[src/rtl/mem_access_unit_pkg.sv]
// mem_access_unit_pkg
//   Shared constants, size codes, FSM state encoding, the latched request
//   struct and small helpers used by the load/store access controller.
package mem_access_unit_pkg;

  localparam int RAMAddrBus = 32;
  localparam int RAMDataBus = 32;
  localparam logic [RAMDataBus-1:0] ZeroWord = '0;
  localparam logic WriteEnable = 1'b1;
  localparam logic ResetEnable = 1'b1;

  // byte lanes per RAM word
  localparam int NUM_LANES = 4;

  localparam logic [1:0] SizeByte = 2'b00;
  localparam logic [1:0] SizeHalf = 2'b01;
  localparam logic [1:0] SizeWord = 2'b10;

  typedef enum logic [1:0] {
    ST_IDLE   = 2'd0,
    ST_ACC_LO = 2'd1,
    ST_ACC_HI = 2'd2,
    ST_RESP   = 2'd3
  } mau_state_e;

  // request fields held for the whole access (address kept separately,
  // its width is a module parameter)
  typedef struct packed {
    logic                  we;
    logic [1:0]            size;
    logic                  uns;
    logic [RAMDataBus-1:0] wdata;
  } mau_req_t;

  // size code 11 behaves as a word
  function automatic logic [2:0] size_nbytes(input logic [1:0] size);
    case (size)
      SizeByte: return 3'd1;
      SizeHalf: return 3'd2;
      default:  return 3'd4;
    endcase
  endfunction

  // bytes above the access size are already zero in the assembly register,
  // so only the sign fill has to be produced here
  function automatic logic [RAMDataBus-1:0] load_extend(input logic [RAMDataBus-1:0] raw,
                                                        input logic [1:0] size,
                                                        input logic uns);
    case (size)
      SizeByte: return {{24{~uns & raw[7]}}, raw[7:0]};
      SizeHalf: return {{16{~uns & raw[15]}}, raw[15:0]};
      default:  return raw;
    endcase
  endfunction

endpackage

[src/rtl/mem_access_unit_lane_align.sv]
// mem_lane_align
//   Combinational byte-lane steering for one RAM word access.
//   Ports:
//     off      - byte offset of the access inside its first word
//     nbytes   - access size in bytes (1, 2, 4)
//     half_hi  - 0: first (low) word of the access, 1: second (high) word
//     old_word - current RAM word (read data)
//     st_data  - store data, access byte 0 in lane 0
//     merged   - old_word with this half's store bytes substituted
//     ld_bytes - load bytes indexed by access byte number
//     ld_en    - which ld_bytes entries belong to this half
module mem_lane_align
  import mem_access_unit_pkg::*;
(
  input  logic [1:0]                 off,
  input  logic [2:0]                 nbytes,
  input  logic                       half_hi,
  input  logic [NUM_LANES-1:0][7:0]  old_word,
  input  logic [NUM_LANES-1:0][7:0]  st_data,
  output logic [NUM_LANES-1:0][7:0]  merged,
  output logic [NUM_LANES-1:0][7:0]  ld_bytes,
  output logic [NUM_LANES-1:0]       ld_en
);

  for (genvar l = 0; l < NUM_LANES; l++) begin : g_lane
    // access byte number carried by RAM lane l. In the low half, lanes
    // below off wrap to 5..7, which is never < nbytes, so they stay clear.
    logic [2:0] k;
    logic       en;
    assign k      = half_hi ? (3'(l) + 3'd4 - {1'b0, off}) : (3'(l) - {1'b0, off});
    assign en     = (k < nbytes);
    assign merged[l] = en ? st_data[k[1:0]] : old_word[l];
  end

  for (genvar j = 0; j < NUM_LANES; j++) begin : g_byte
    // absolute lane of access byte j; bit 2 says which word it lives in
    logic [2:0] ln;
    assign ln          = {1'b0, off} + 3'(j);
    assign ld_en[j]    = (3'(j) < nbytes) && (ln[2] == half_hi);
    assign ld_bytes[j] = old_word[ln[1:0]];
  end

endmodule

[src/rtl/mem_access_unit.sv]
// mem_access_unit
//   Load/store controller between the mem stage and data_ram. One request
//   at a time; any alignment; word-crossing accesses take two RAM cycles.
//   Stores are read-merge-write on a combinational-read RAM.
//   Ports:
//     i_Clk, i_reset          - clock, synchronous active-high reset
//     i_req_*/o_req_ready     - request handshake and fields
//     o_rsp_valid/rdata/split - one-cycle completion pulse with load data
//     o_ram_*/i_ram_r_data    - word-aligned data_ram port
module mem_access_unit
  import mem_access_unit_pkg::*;
#(
  parameter int ADDR_W = 32,
  parameter int DATA_W = 32
) (
  input  logic              i_Clk,
  input  logic              i_reset,
  input  logic              i_req_valid,
  output logic              o_req_ready,
  input  logic              i_req_we,
  input  logic [1:0]        i_req_size,
  input  logic              i_req_unsigned,
  input  logic [ADDR_W-1:0] i_req_addr,
  input  logic [DATA_W-1:0] i_req_wdata,
  output logic              o_rsp_valid,
  output logic [DATA_W-1:0] o_rsp_rdata,
  output logic              o_rsp_split,
  output logic              o_ram_we,
  output logic [ADDR_W-1:0] o_ram_w_addr,
  output logic [DATA_W-1:0] o_ram_w_data,
  output logic [ADDR_W-1:0] o_ram_r_addr,
  input  logic [DATA_W-1:0] i_ram_r_data
);

  mau_state_e state_q, state_d;
  mau_req_t   req_q;
  logic [ADDR_W-1:0] addr_q;
  logic [NUM_LANES-1:0][7:0] asm_q;

  logic accept, capture;

  // derived access geometry
  logic [1:0] off;
  logic [2:0] nbytes;
  logic       split;
  logic [ADDR_W-1:0] word_addr, hi_addr, acc_addr;

  assign off       = addr_q[1:0];
  assign nbytes    = size_nbytes(req_q.size);
  assign split     = ({1'b0, off} + nbytes) > 3'd4;
  assign word_addr = {addr_q[ADDR_W-1:2], 2'b00};
  assign hi_addr   = word_addr + ADDR_W'(4);   // wraps at the top of memory
  assign acc_addr  = (state_q == ST_ACC_HI) ? hi_addr : word_addr;

  logic [NUM_LANES-1:0][7:0] old_word, st_data, merged, ld_bytes;
  logic [NUM_LANES-1:0]      ld_en;

  assign old_word = i_ram_r_data;
  assign st_data  = req_q.wdata;

  mem_lane_align u_align (
    .off      (off),
    .nbytes   (nbytes),
    .half_hi  (state_q == ST_ACC_HI),
    .old_word (old_word),
    .st_data  (st_data),
    .merged   (merged),
    .ld_bytes (ld_bytes),
    .ld_en    (ld_en)
  );

  always_ff @(posedge i_Clk) begin
    if (i_reset == ResetEnable) state_q <= ST_IDLE;
    else                        state_q <= state_d;
  end

  // Outputs are forced to zero while reset is high so that a reset landing
  // in an access cycle cannot leak a write to the RAM.
  always_comb begin
    state_d      = state_q;
    accept       = 1'b0;
    capture      = 1'b0;
    o_req_ready  = 1'b0;
    o_rsp_valid  = 1'b0;
    o_rsp_split  = 1'b0;
    o_rsp_rdata  = '0;
    o_ram_we     = 1'b0;
    o_ram_w_addr = '0;
    o_ram_r_addr = '0;
    o_ram_w_data = '0;
    if (i_reset != ResetEnable) begin
      case (state_q)
        ST_IDLE: begin
          o_req_ready = 1'b1;
          if (i_req_valid) begin
            accept  = 1'b1;
            state_d = ST_ACC_LO;
          end
        end
        ST_ACC_LO, ST_ACC_HI: begin
          o_ram_r_addr = acc_addr;
          o_ram_w_addr = acc_addr;
          if (req_q.we) begin
            o_ram_we     = WriteEnable;
            o_ram_w_data = merged;
          end else begin
            capture = 1'b1;
          end
          state_d = (state_q == ST_ACC_LO && split) ? ST_ACC_HI : ST_RESP;
        end
        ST_RESP: begin
          o_rsp_valid = 1'b1;
          o_rsp_split = split;
          o_rsp_rdata = req_q.we ? ZeroWord : load_extend(asm_q, req_q.size, req_q.uns);
          state_d     = ST_IDLE;
        end
        default: state_d = ST_IDLE;
      endcase
    end
  end

  always_ff @(posedge i_Clk) begin
    if (i_reset == ResetEnable) begin
      req_q  <= '0;
      addr_q <= '0;
      asm_q  <= '0;
    end else begin
      if (accept) begin
        req_q  <= '{we: i_req_we, size: i_req_size, uns: i_req_unsigned, wdata: i_req_wdata};
        addr_q <= i_req_addr;
        asm_q  <= '0;   // unused upper bytes must read as zero
      end
      if (capture) begin
        for (int j = 0; j < NUM_LANES; j++)
          if (ld_en[j]) asm_q[j] <= ld_bytes[j];
      end
    end
  end

endmodule
[config.mk]
export PLATFORM = ihp-sg13g2
export DESIGN_NAME = mem_access_unit
export DESIGN_NICKNAME = d
export VERILOG_FILES = /design/src/rtl/mem_access_unit_pkg.sv /design/src/rtl/mem_access_unit_lane_align.sv /design/src/rtl/mem_access_unit.sv
export SDC_FILE = /design/constraint.sdc
export NUM_CORES = 1
export LEC_CHECK = 0
export BUFFER_PORTS_ARGS = -buffer_cell sg13g2_buf_1
export CAP_MARGIN = 5
export CORE_AREA = 20 20 219 262
export DETAILED_ROUTE_END_ITERATION = 8
export DIE_AREA = 0 0 239 282
export SLEW_MARGIN = 30
export SYNTH_ARGS = -nofsm -noshare
export SYNTH_HDL_FRONTEND = slang
export SYNTH_SLANG_ARGS = --single-unit
[constraint.sdc]
create_clock -name i_Clk -period 1.6 [get_ports i_Clk]
set_input_delay 0 -clock i_Clk [delete_from_list [all_inputs] [get_ports i_Clk]]
set_output_delay 0 -clock i_Clk [all_outputs]
set_load 0.05 [all_outputs]
==> results of run 1 <==
[metal layers]
metal / up-vias / part of all wire / track usage
Metal5: - / 0 / 0
Metal4: 0 / 0.029 / 0.000256
Metal2: 3550 / 0.54 / 0.193
Metal1: 4035 / - / -
Metal3: 161 / 0.43 / 0.116
[power breakdown]
group	internal [mW]	total (mW)	switching [mW]
combinational	0.784	1.49	0.706
clock	1.52	2.31	0.790
sequential	3.66	3.77	0.110
[final cells by class]
type | instances | area, sq um
clock inverters | 10 | 54.4
multi-input cells | 666 | 8220
flip-flops and latches | 102 | 5030
clock buffers | 17 | 749
fillers | 2819 | 26700
inverters | 9 | 52.6
repair buffers | 446 | 5760
tie cells | 106 | 769
[worst max path at each step]
stage / startpoint / endpoint / slack, ns / cells after the start
after floorplan: state_q[0]$_SDFFE_PP0P_ / o_ram_w_addr[21] / -0.16 / 9
final: addr_q[21]$_SDFFE_PP0P_ / o_ram_r_addr[31] / -0.03 / 7
after global placement: addr_q[21]$_SDFFE_PP0P_ / o_ram_r_addr[31] / 0.15 / 6
after global routing: state_q[0]$_SDFFE_PP0P_ / o_ram_r_addr[31] / -0.15 / 8
after detailed placement: addr_q[20]$_SDFFE_PP0P_ / o_ram_r_addr[31] / 0.10 / 6
after CTS: state_q[0]$_SDFFE_PP0P_ / o_ram_r_addr[16] / -0.02 / 8
[layout by cell type (no fill, tap or decap), types with 2 or more instances in the layout]
cell           Yosys  routed
buf_1             98     219
nand2_1          132     129
nand2b_1         106     106
tiehi              1     102
buf_8              2     102
dfrbpq_1         102      86
o21ai_1           78      78
dlygate4sd3_1      0      68
mux4_1            64      64
a21oi_1           88      63
nand3_1           46      46
buf_2             19      30
buf_4              0      28
a21oi_2            1      26
nor2_2             0      23
and2_1            22      22
xor2_1            18      18
inv_1              8      17
dfrbpq_2           0      16
buf_16             2      16
nand4_1           14      14
nor3_1            14      13
xnor2_1            9       9
nor2_1            32       9
mux2_1             9       9
a21o_1             8       8
nand2_2            2       5
or3_1              4       4
tielo              1       4
or2_1              3       3
nor2b_1            3       3
nand3b_1           3       3
inv_2              1       2
nor4_2             1       2
a22oi_1            2       2
[cell families (layout without fill, tap and decap cells)]
family,after synthesis,after routing
and+or+nand+nor,388,388
AOI/OAI and AO/OA,177,177
buffers and inverters,130,482
DFF,102,102
muxes,74,74
xor gates and xnor gates,27,27
other,2,106
[worst register-to-register path, stage delays in order (launching register included)]
cell and delay (ns):
dfrbpq_1 0.19, buf_2 0.12, nor2b_1 0.12, buf_4 0.13, xnor2_1 0.10, nand4_1 0.14, buf_2 0.16, buf_1 0.13
nand2b_1 0.11, a21oi_1 0.08
[through the flow]
step                      instance area [sq um]  hold WS, ns  setup slack [ns]
final                                     20600       0.0149           -0.0341
after global routing                      20600       0.0253            -0.152
after CTS                                 20200      0.00433           -0.0172
after detailed placement                  18000        0.158             0.105
after global placement                    18000        0.156             0.149
after floorplan                           14800       0.0956            -0.160
[state kept, by name, summed over array words and instances, names as in the netlist]
name,count
addr_q,32
req_q,4
state_q,2
st_data,32
asm_q,32
[what timing repair did]
action	in CTS	in global routing
hold endpoints to repair	68	0
pin swaps	10	30
setup endpoints to repair	97	106
setup buffers	10	20
hold buffers	68	0
gates resized for setup	58	69
==> out/results.tsv, run 1 <==
stage	metric	value	unit
outcome	outcome	finished, violations left	
outcome	violated checks	fanout limit, setup timing	
pwr	leak pwr	1840	nW
sta	Fmax	612	MHz
pwr	maximum VDD drop	9.84	mV
synth	Yosys top cell area share	0.356	
sta	PnR worst setup slack	-0.0341	ns
sta	Pins Over Slew Limit	0	
worst_hold_path	Hold Path Origin	i_req_valid	
synth	Yosys reg bits	102	
cells_and_area	share of layout cells above drive strength 1	0.187	
setup_path	critical path launch point type	flip-flop	
worst_hold_path	Worst Hold End	state_q[0]$_SDFFE_PP0P_	
setup_path	delay-heaviest family, CP	simple AND/OR/NAND/NOR gates	
cells_and_area	n_diodes	0	
drt	DRC Markers	0	
synth	post-synthesis cell type count	36	
worst_hold_path	Hold/Removal Path Class	primary input to flip-flop	
sta	Tcrit/Tclk final	1.02	
drt	Via Count	7746	
sta	RSZ-0062 raised after global routing	yes	
cells_and_area	Area Overhead vs Synth	46.8	%
synth	XOR/XNOR share of the synthesized area	0.0279	
setup_path	Arr. time, crit path	1.63	ns
pwr	total power	7.57	mW
sta	Slew HR	0.841	
setup_path	critical path capture point type	primary output	
global_routing	vias in the first global route	7852	
setup_path	crit-path cells	nand4_1, nor4_2, nand3_1, buf_1, or3_1, a21oi_2, buf_8	
clock_tree	CTS Sinks	102	
clock_tree	clock root buffer	buf_8	
setup_path	Buf/Inv on CP	2	
sta	Slew @ Worst Pin	0.398	ns
setup_path	CP max stage delay	0.23	ns
sta	Final setup viols	3	
sta	min cycle time layout	1.63	ns
floorplan	Die H	282	um
global_routing	total grt overflow	0	
clock_tree	H-tree Lvls	4	
clock_tree	Reg clk slew, reported paths	0.03	ns
synth	commonest cells in the netlist	nand2_1, nand2b_1, dfrbpq_1, buf_1, a21oi_1	
sta	total negative slack	-0.0675	ns
setup_path	WP data required	1.60	ns
drt	wire length on Metal2	21600	um
drt	Metal4 wire len	1150	um
synth	most common cell in the netlist	nand2_1	
synth	Syn Std Cell Area	14100	sq um
setup_path	critical path type	flip-flop to primary output	
drt	Iter 0 DRT Violations	424	
floorplan	Starting Density	0.297	
global_routing	largest net degree at the start of global routing	17	
synth	Yosys top cell by area	dfrbpq_1	
setup_path	R2R cell count	9	
drt	ANT nets after route	0	
global_routing	antenna violations before repair	0	
floorplan	IO Count	235	
synth	Main synth FF type	dfrbpq_1	
job	Max Cap Viol	0	
clock_tree	Worst-Skew Late Latency	0.31	ns
pwr	Power Dens Cells	367	nW/um^2
placement	Final HPWL DP	32000	um
sta	Fin. Hold Viols	0	
synth	post-synthesis mux area share	0.187	
worst_hold_path	WHS Path Cells	4	
setup_path	FF-to-FF Start	state_q[1]$_SDFFE_PP0P_	
clock_tree	TritonCTS clock tree	done	
synth	main combinational cell family by area after synthesis	simple AND/OR/NAND/NOR gates	
synth	Yosys Warn Count	1	
drt	DRT Wirelength	39900	um
drt	drt via density	5.71	
drt	drt pass-1 iters	5	
synth	post-synthesis simple-gate area fraction	0.236	
clock_tree	Longest Clk Path Bufs	2	
clock_tree	CTS Buf Count	17	
setup_path	R2R Setup Slk	0.21	ns
floorplan	die width	239	um
floorplan	Rows	63	
cells_and_area	fin cells	1356	
synth	largest cells by area after synthesis	dfrbpq_1, mux4_1, nand2b_1	
setup_path	Max Fanout on Critical Path	5	
cells_and_area	fin nets	1451	
synth	Mean Syn Cell Area	15.6	sq um
cells_and_area	Layout Utilization	0.436	
drt	Metal3 routed WL	17200	um
sta	pins over their fanout limit	1	
drt	detailed-route wire length per cell	29.4	um
placement	# placed instances	1232	
floorplan	CORE AREA	47300	sq um
global_routing	first-pass GRT wire length	57800	um
synth	cell count after synthesis	900	
global_routing	GRT Util Overall	0.0754	
placement	Port Buffers	230	
floorplan	die area	67400	sq um
setup_path	Slowest cell on crit path	nor4_2	
setup_path	r2r endpoint	asm_q[19]$_SDFF_PP0_	
sta	Worst Skew	0.0124	ns
synth	sequential share of the synthesized area	0.356	
synth	area fraction in compound gates after synthesis	0.117	
placement	routability congestion estimate	0.564	
floorplan	Taps Inserted	0	
(Power assumes the default switching activity.)
==> run 2: changes to the inputs <==
--- a/config.mk
+++ b/config.mk
@@ -7,9 +7,9 @@
 export LEC_CHECK = 0
 export BUFFER_PORTS_ARGS = -buffer_cell sg13g2_buf_1
 export CAP_MARGIN = 5
-export CORE_AREA = 20 20 219 262
+export CORE_AREA = 18 18 217 260
 export DETAILED_ROUTE_END_ITERATION = 8
-export DIE_AREA = 0 0 239 282
+export DIE_AREA = 0 0 235 278
 export SLEW_MARGIN = 30
 export SYNTH_ARGS = -nofsm -noshare
 export SYNTH_HDL_FRONTEND = slang
==> run 2 against run 1 <==
The run still ends with fanout limit, setup timing unresolved. Sequential share of layout area down 0.14 points. Non-clock buffer count up 8. Clock power about the same. Count of clock-buffer cells in the layout unchanged. Combinational power about the same. Largest power group unchanged. Clock skew down 0.0069 ns. First-iteration DRC count up 10%. Wire length about the same. Utilization up 0.33 points.
==> out/results.tsv, run 2 (synthesis gave the netlist of run 1 again) <==
stage	metric	value	unit
sta	Slew @ Worst Pin	0.337	ns
cells_and_area	Filler cells	2855	
floorplan	die area	65300	sq um
cells_and_area	Area Overhead vs Synth	47.9	%
placement	setup slack at placement	0.0785	ns
setup_path	CP max stage delay	0.19	ns
cells_and_area	fin nets	1459	
sta	Slew HR	0.866	
sta	Fmax	591	MHz
clock_tree	H-tree Lvls	4	
setup_path	Buf/Inv on CP	4	
setup_path	Max Fanout on Critical Path	5	
global_routing	total grt overflow	0	
drt	DRC Markers	0	
placement	post-placement cell area	18200	sq um
sta	Fin. Hold Viols	0	
clock_tree	Reg clk slew, reported paths	0.03	ns
clock_tree	CTS Sinks	102	
drt	drt via density	5.69	
placement	Final HPWL DP	32300	um
sta	RSZ-0062 raised after global routing	yes	
floorplan	Rows	63	
setup_path	Worst path most repeated cell	buf_1	
drt	DRT Wirelength	39900	um
setup_path	crit-path cells	nand2b_2, nor4_2, buf_4, buf_1, nand3_1, buf_1, or3_1, a21oi_2, buf_8	
setup_path	Slowest cell on crit path	dfrbpq_2	
sta	Pins Over Slew Limit	0	
setup_path	delay-heaviest family, CP	simple AND/OR/NAND/NOR gates	
sta	min cycle time layout	1.69	ns
drt	Iter 0 DRT Violations	467	
pwr	Power Dens Cells	365	nW/um^2
setup_path	critical path capture point type	primary output	
clock_tree	Worst-Skew Late Latency	0.30	ns
pwr	leak pwr	1830	nW
sta	pins over their fanout limit	1	
drt	detailed-route wire length per cell	29.3	um
sta	Final setup viols	18	
cells_and_area	Final Cell Area	20800	sq um
sta	PnR worst setup slack	-0.0932	ns
global_routing	first-pass GRT wire length	58200	um
sta	Worst Skew	0.00545	ns
drt	Via Count	7760	
setup_path	critical path type	flip-flop to primary output	
clock_tree	TritonCTS clock tree	done	
placement	Port Buffers	230	
floorplan	Starting Density	0.297	
outcome	violated checks	fanout limit, setup timing	
clock_tree	clock root buffer	buf_8	
setup_path	Arr. time, crit path	1.69	ns
sta	Tcrit/Tclk final	1.06	
cells_and_area	n_diodes	0	
drt	ANT nets after route	0	
floorplan	Taps Inserted	0	
clock_tree	Longest Clk Path Bufs	2	
global_routing	antenna violations before repair	0	
global_routing	GRT Util Overall	0.0789	
global_routing	vias in the first global route	7912	
drt	drt pass-1 iters	5	
pwr	maximum VDD drop	26.8	mV
job	Max Cap Viol	0	
cells_and_area	leading cell type in the layout, fill and taps excluded	buf_1	
cells_and_area	share of layout cells above drive strength 1	0.185	
floorplan	IO Count	235	
setup_path	WP data required	1.60	ns
outcome	outcome	finished, violations left	
placement	routability congestion estimate	0.554	
floorplan	die width	235	um
clock_tree	CTS Buf Count	17	
worst_hold_path	Hold/Removal Path Class	primary input to flip-flop	
setup_path	critical path launch point type	flip-flop	
global_routing	largest net degree at the start of global routing	17	
floorplan	Die H	278	um
floorplan	CORE AREA	47300	sq um
cells_and_area	commonest cells after routing, fill and taps aside	buf_1, nand2_1, buf_8	
run 2: what timing repair did:
action,4_1_cts,5_1_grt
pin swaps,11,28
resized for setup,54,55
endpoints found under the setup margin,94,100
hold buffers,68,0
hold endpoints to repair,68,0
setup buffers,20,21
run 2: metrics by stage:
step	power, mW	hold slack [ns]	instances	setup TNS, ns	util
2_1_floorplan	4.71	0.0956	1004	-1.50	-
3_3_place_gp	5.08	0.156	1231	0	0.384
3_5_place_dp	5.11	0.159	1231	0	0.384
4_1_cts	7.61	0.00279	1346	-0.384	0.431
5_1_grt	7.87	0.0409	1364	-5.26	0.439
6_report	7.59	0.0227	1364	-0.566	0.439
run 2: routing by layer:
metal	track usage	wire, um	part of all wire
Metal3	0.116	16500	0.41
Metal4	0	1000	0.025
Metal5	0	60	0.0015
Metal2	0.208	22300	0.56
run 2: final timing paths:
path                                 from                       to  slack (ns)  cells after the start
setup / recovery  state_q[0]$_SDFFE_PP0P_         o_ram_w_addr[23]       -0.09                      9
setup reg to reg  state_q[0]$_SDFFE_PP0P_     asm_q[25]$_SDFF_PP0_        0.15                      9
hold reg to reg       asm_q[3]$_SDFF_PP0_      asm_q[3]$_SDFF_PP0_        0.30                      2
hold / removal                i_req_valid  state_q[0]$_SDFFE_PP0P_        0.02                      4
run 2: cell type report:
class	instances	area [sq um]	area share
clock inverter	10	54.4	0.00262
inverter	9	54.4	0.00262
multi-input combinational	666	8190	0.394
sequential	102	5030	0.242
clock buffer	17	749	0.0361
timing repair buffer	454	5940	0.286
tie	106	769	0.0370
run 2: report_power, final:
part,internal (mW),switching (mW)
logic,0.785,0.702
clock network,1.52,0.806
registers,3.67,0.113
run 2: worst reg2reg max path: cells and delay by family (launching register included):
family                 cells  stage delay [ns]
AO/OA/AOI/OAI              2             0.27
flip-flops                 1             0.19
buffers and inverters      4             0.54
AND/OR/NAND/NOR            3             0.33
==> run 3: changes to the inputs <==
--- a/config.mk
+++ b/config.mk
@@ -7,9 +7,10 @@
 export LEC_CHECK = 0
 export BUFFER_PORTS_ARGS = -buffer_cell sg13g2_buf_1
 export CAP_MARGIN = 5
-export CORE_AREA = 18 18 217 260
+export CORE_AREA = 18 18 196 288
 export DETAILED_ROUTE_END_ITERATION = 8
-export DIE_AREA = 0 0 235 278
+export DIE_AREA = 0 0 214 306
+export MAX_ROUTING_LAYER = Metal4
 export SLEW_MARGIN = 30
 export SYNTH_ARGS = -nofsm -noshare
 export SYNTH_HDL_FRONTEND = slang
==> run 3 against run 2 <==
The run ends with fanout limit unresolved. Critical endpoint is now o_ram_w_addr[26]. Count of clock-buffer cells in the layout is the same. First-iteration DRC count increased by 1.1%. Global-route usage grew 2.7 points. Highest routed layer is now Metal4. Critical path type unchanged. Largest power group unchanged. Worst setup slack improved by 0.13 ns. Clock power is essentially flat. Critical path depth fell by 2. Clock skew increased by 0.00057 ns. Design area decreased by 0.16%. Utilization decreased by 0.38 points.
==> out/results.tsv, run 3 (synthesis gave the netlist of run 1 again) <==
stage	metric	value	unit
outcome	outcome	finished, violations left	
setup_path	Arr. time, crit path	1.57	ns
global_routing	total grt overflow	0	
drt	DRT Wirelength	39000	um
pwr	Power Dens Cells	368	nW/um^2
sta	RSZ-0062 raised after global routing	yes	
global_routing	antenna violations before repair	0	
placement	routability congestion estimate	0.674	
sta	hold_ws	0.0621	ns
sta	min cycle time layout	1.57	ns
cells_and_area	share of layout cells above drive strength 1	0.184	
sta	Pins Over Slew Limit	0	
global_routing	GRT Util Overall	0.106	
clock_tree	Reg clk slew, reported paths	0.03	ns
global_routing	Most Crowded Layer GR	Metal2	
clock_tree	TritonCTS clock tree	done	
sta	Fin. Hold Viols	0	
setup_path	Max Fanout on Critical Path	6	
global_routing	largest net degree at the start of global routing	17	
drt	detailed-route wire length per cell	28.5	um
setup_path	critical path type	flip-flop to primary output	
floorplan	die area	65500	sq um
clock_tree	CTS Sinks	102	
sta	Final setup viols	0	
clock_tree	clock root buffer	buf_8	
floorplan	IO Count	235	
floorplan	Rows	71	
cells_and_area	Final Cell Area	20800	sq um
drt	Via Count	7802	
setup_path	WP data required	1.60	ns
drt	Iter 0 DRT Violations	472	
clock_tree	Worst-Skew Late Latency	0.30	ns
clock_tree	CTS Buf Count	17	
setup_path	FF-to-FF Start	state_q[0]$_SDFFE_PP0P_	
setup_path	critical path launch point type	flip-flop	
floorplan	Die H	306	um
setup_path	crit path from	addr_q[15]$_SDFFE_PP0P_	
cells_and_area	fin nets	1466	
floorplan	Starting Density	0.295	
outcome	violated checks	fanout limit	
global_routing	vias in the first global route	8023	
drt	DRC Markers	0	
sta	pins over their fanout limit	1	
clock_tree	Longest Clk Path Bufs	2	
job	Max Cap Viol	0	
global_routing	GR Util Metal2	0.209	
sta	Fmax	638	MHz
floorplan	die width	214	um
clock_tree	H-tree Lvls	4	
global_routing	first-pass GRT wire length	57100	um
worst_hold_path	Hold/Removal Path Class	primary input to flip-flop	
floorplan	CORE AREA	47700	sq um
placement	Port Buffers	230	
pwr	leak pwr	1840	nW
cells_and_area	Area Overhead vs Synth	47.7	%
global_routing	Metal4 usage	0.000730	
sta	total negative slack	0	ns
sta	Tcrit/Tclk final	0.979	
drt	drt via density	5.69	
placement	Final HPWL DP	32100	um
worst_hold_path	Hold Path Origin	i_reset	
pwr	maximum VDD drop	24.3	mV
cells_and_area	commonest cells after routing, fill and taps aside	buf_1, nand2_1, nand2b_1	
sta	Slew HR	0.870	
drt	ANT nets after route	0	
placement	post-placement cell area	18000	sq um
setup_path	critical path capture point type	primary output	
cells_and_area	leading cell type in the layout, fill and taps excluded	buf_1	
sta	Slew @ Worst Pin	0.327	ns
cells_and_area	n_diodes	0	
drt	drt pass-1 iters	4	
global_routing	GR Metal3 Demand/Resource	0.108	
floorplan	Taps Inserted	0	
cells_and_area	Filler cells	2900	
sta	Worst Skew	0.00602	ns
[run 3: changes by cell type in the layout (fill, tap and decap cells not counted), sizes merged]
cell / previous run / this run
buf: 403 / 409
dlygate4sd3: 68 / 69
[run 3: cell type report]
type | count | area, sq um | area share
Tie cell | 106 | 769 | 0.0371
Multi-Input combinational cell | 666 | 8250 | 0.397
Clock inverter | 10 | 54.4 | 0.00262
Clock buffer | 17 | 749 | 0.0361
Timing Repair Buffer | 461 | 5850 | 0.282
Sequential cell | 102 | 5030 | 0.242
Inverter | 9 | 52.6 | 0.00254
[run 3: worst max-delay path, cell delays in order, from the launching register on]
cell and delay, ns:
dfrbpq_1 0.25, and3_2 0.18, and3_2 0.19, nand3_1 0.14
buf_1 0.11, or3_1 0.14, a21oi_2 0.12, buf_8 0.13
[run 3: path summary, 6_finish.rpt]
path                            slack, ns  depth (start not counted)                       to
worst max-delay path                 0.03                          7         o_ram_w_addr[26]
worst min-delay path                 0.06                          3  addr_q[10]$_SDFFE_PP0P_
worst max register to register       0.14                          9  addr_q[15]$_SDFFE_PP0P_
worst min register to register       0.30                          2     asm_q[25]$_SDFF_PP0_
[run 3: power by group]
part | switching, mW | internal (mW) | total, mW
Clock | 0.793 | 1.52 | 2.31
Combinational | 0.715 | 0.835 | 1.55
Sequential | 0.117 | 3.67 | 3.78
Total | 1.62 | 6.02 | 7.64
[run 3: repair_timing]
action | CTS | global route
pin swaps | 9 | 39
setup buffers | 15 | 27
resized for setup | 40 | 76
hold buffers | 69 | 0
setup endpoints to repair | 84 | 102
endpoints found under the hold margin | 69 | 0
[run 3: layer usage]
| layer | wire [um] | vias up |
|---|---|---|
| Metal1 | - | 4078 |
| Metal2 | 22100 | 3535 |
| Metal3 | 15400 | 189 |
| Metal4 | 1500 | 0 |
| Metal5 | 0 | - |
[run 3: through the flow]
step                      worst slack (ns)  power, mW  instances   util
after floorplan                     -0.160       4.71       1004      -
after global placement               0.124       5.10       1234  0.377
after detailed placement            0.0845       5.12       1234  0.377
after CTS                         0.000789       7.58       1345  0.424
after global routing               -0.0974       7.90       1371  0.435
final                               0.0333       7.64       1371  0.435
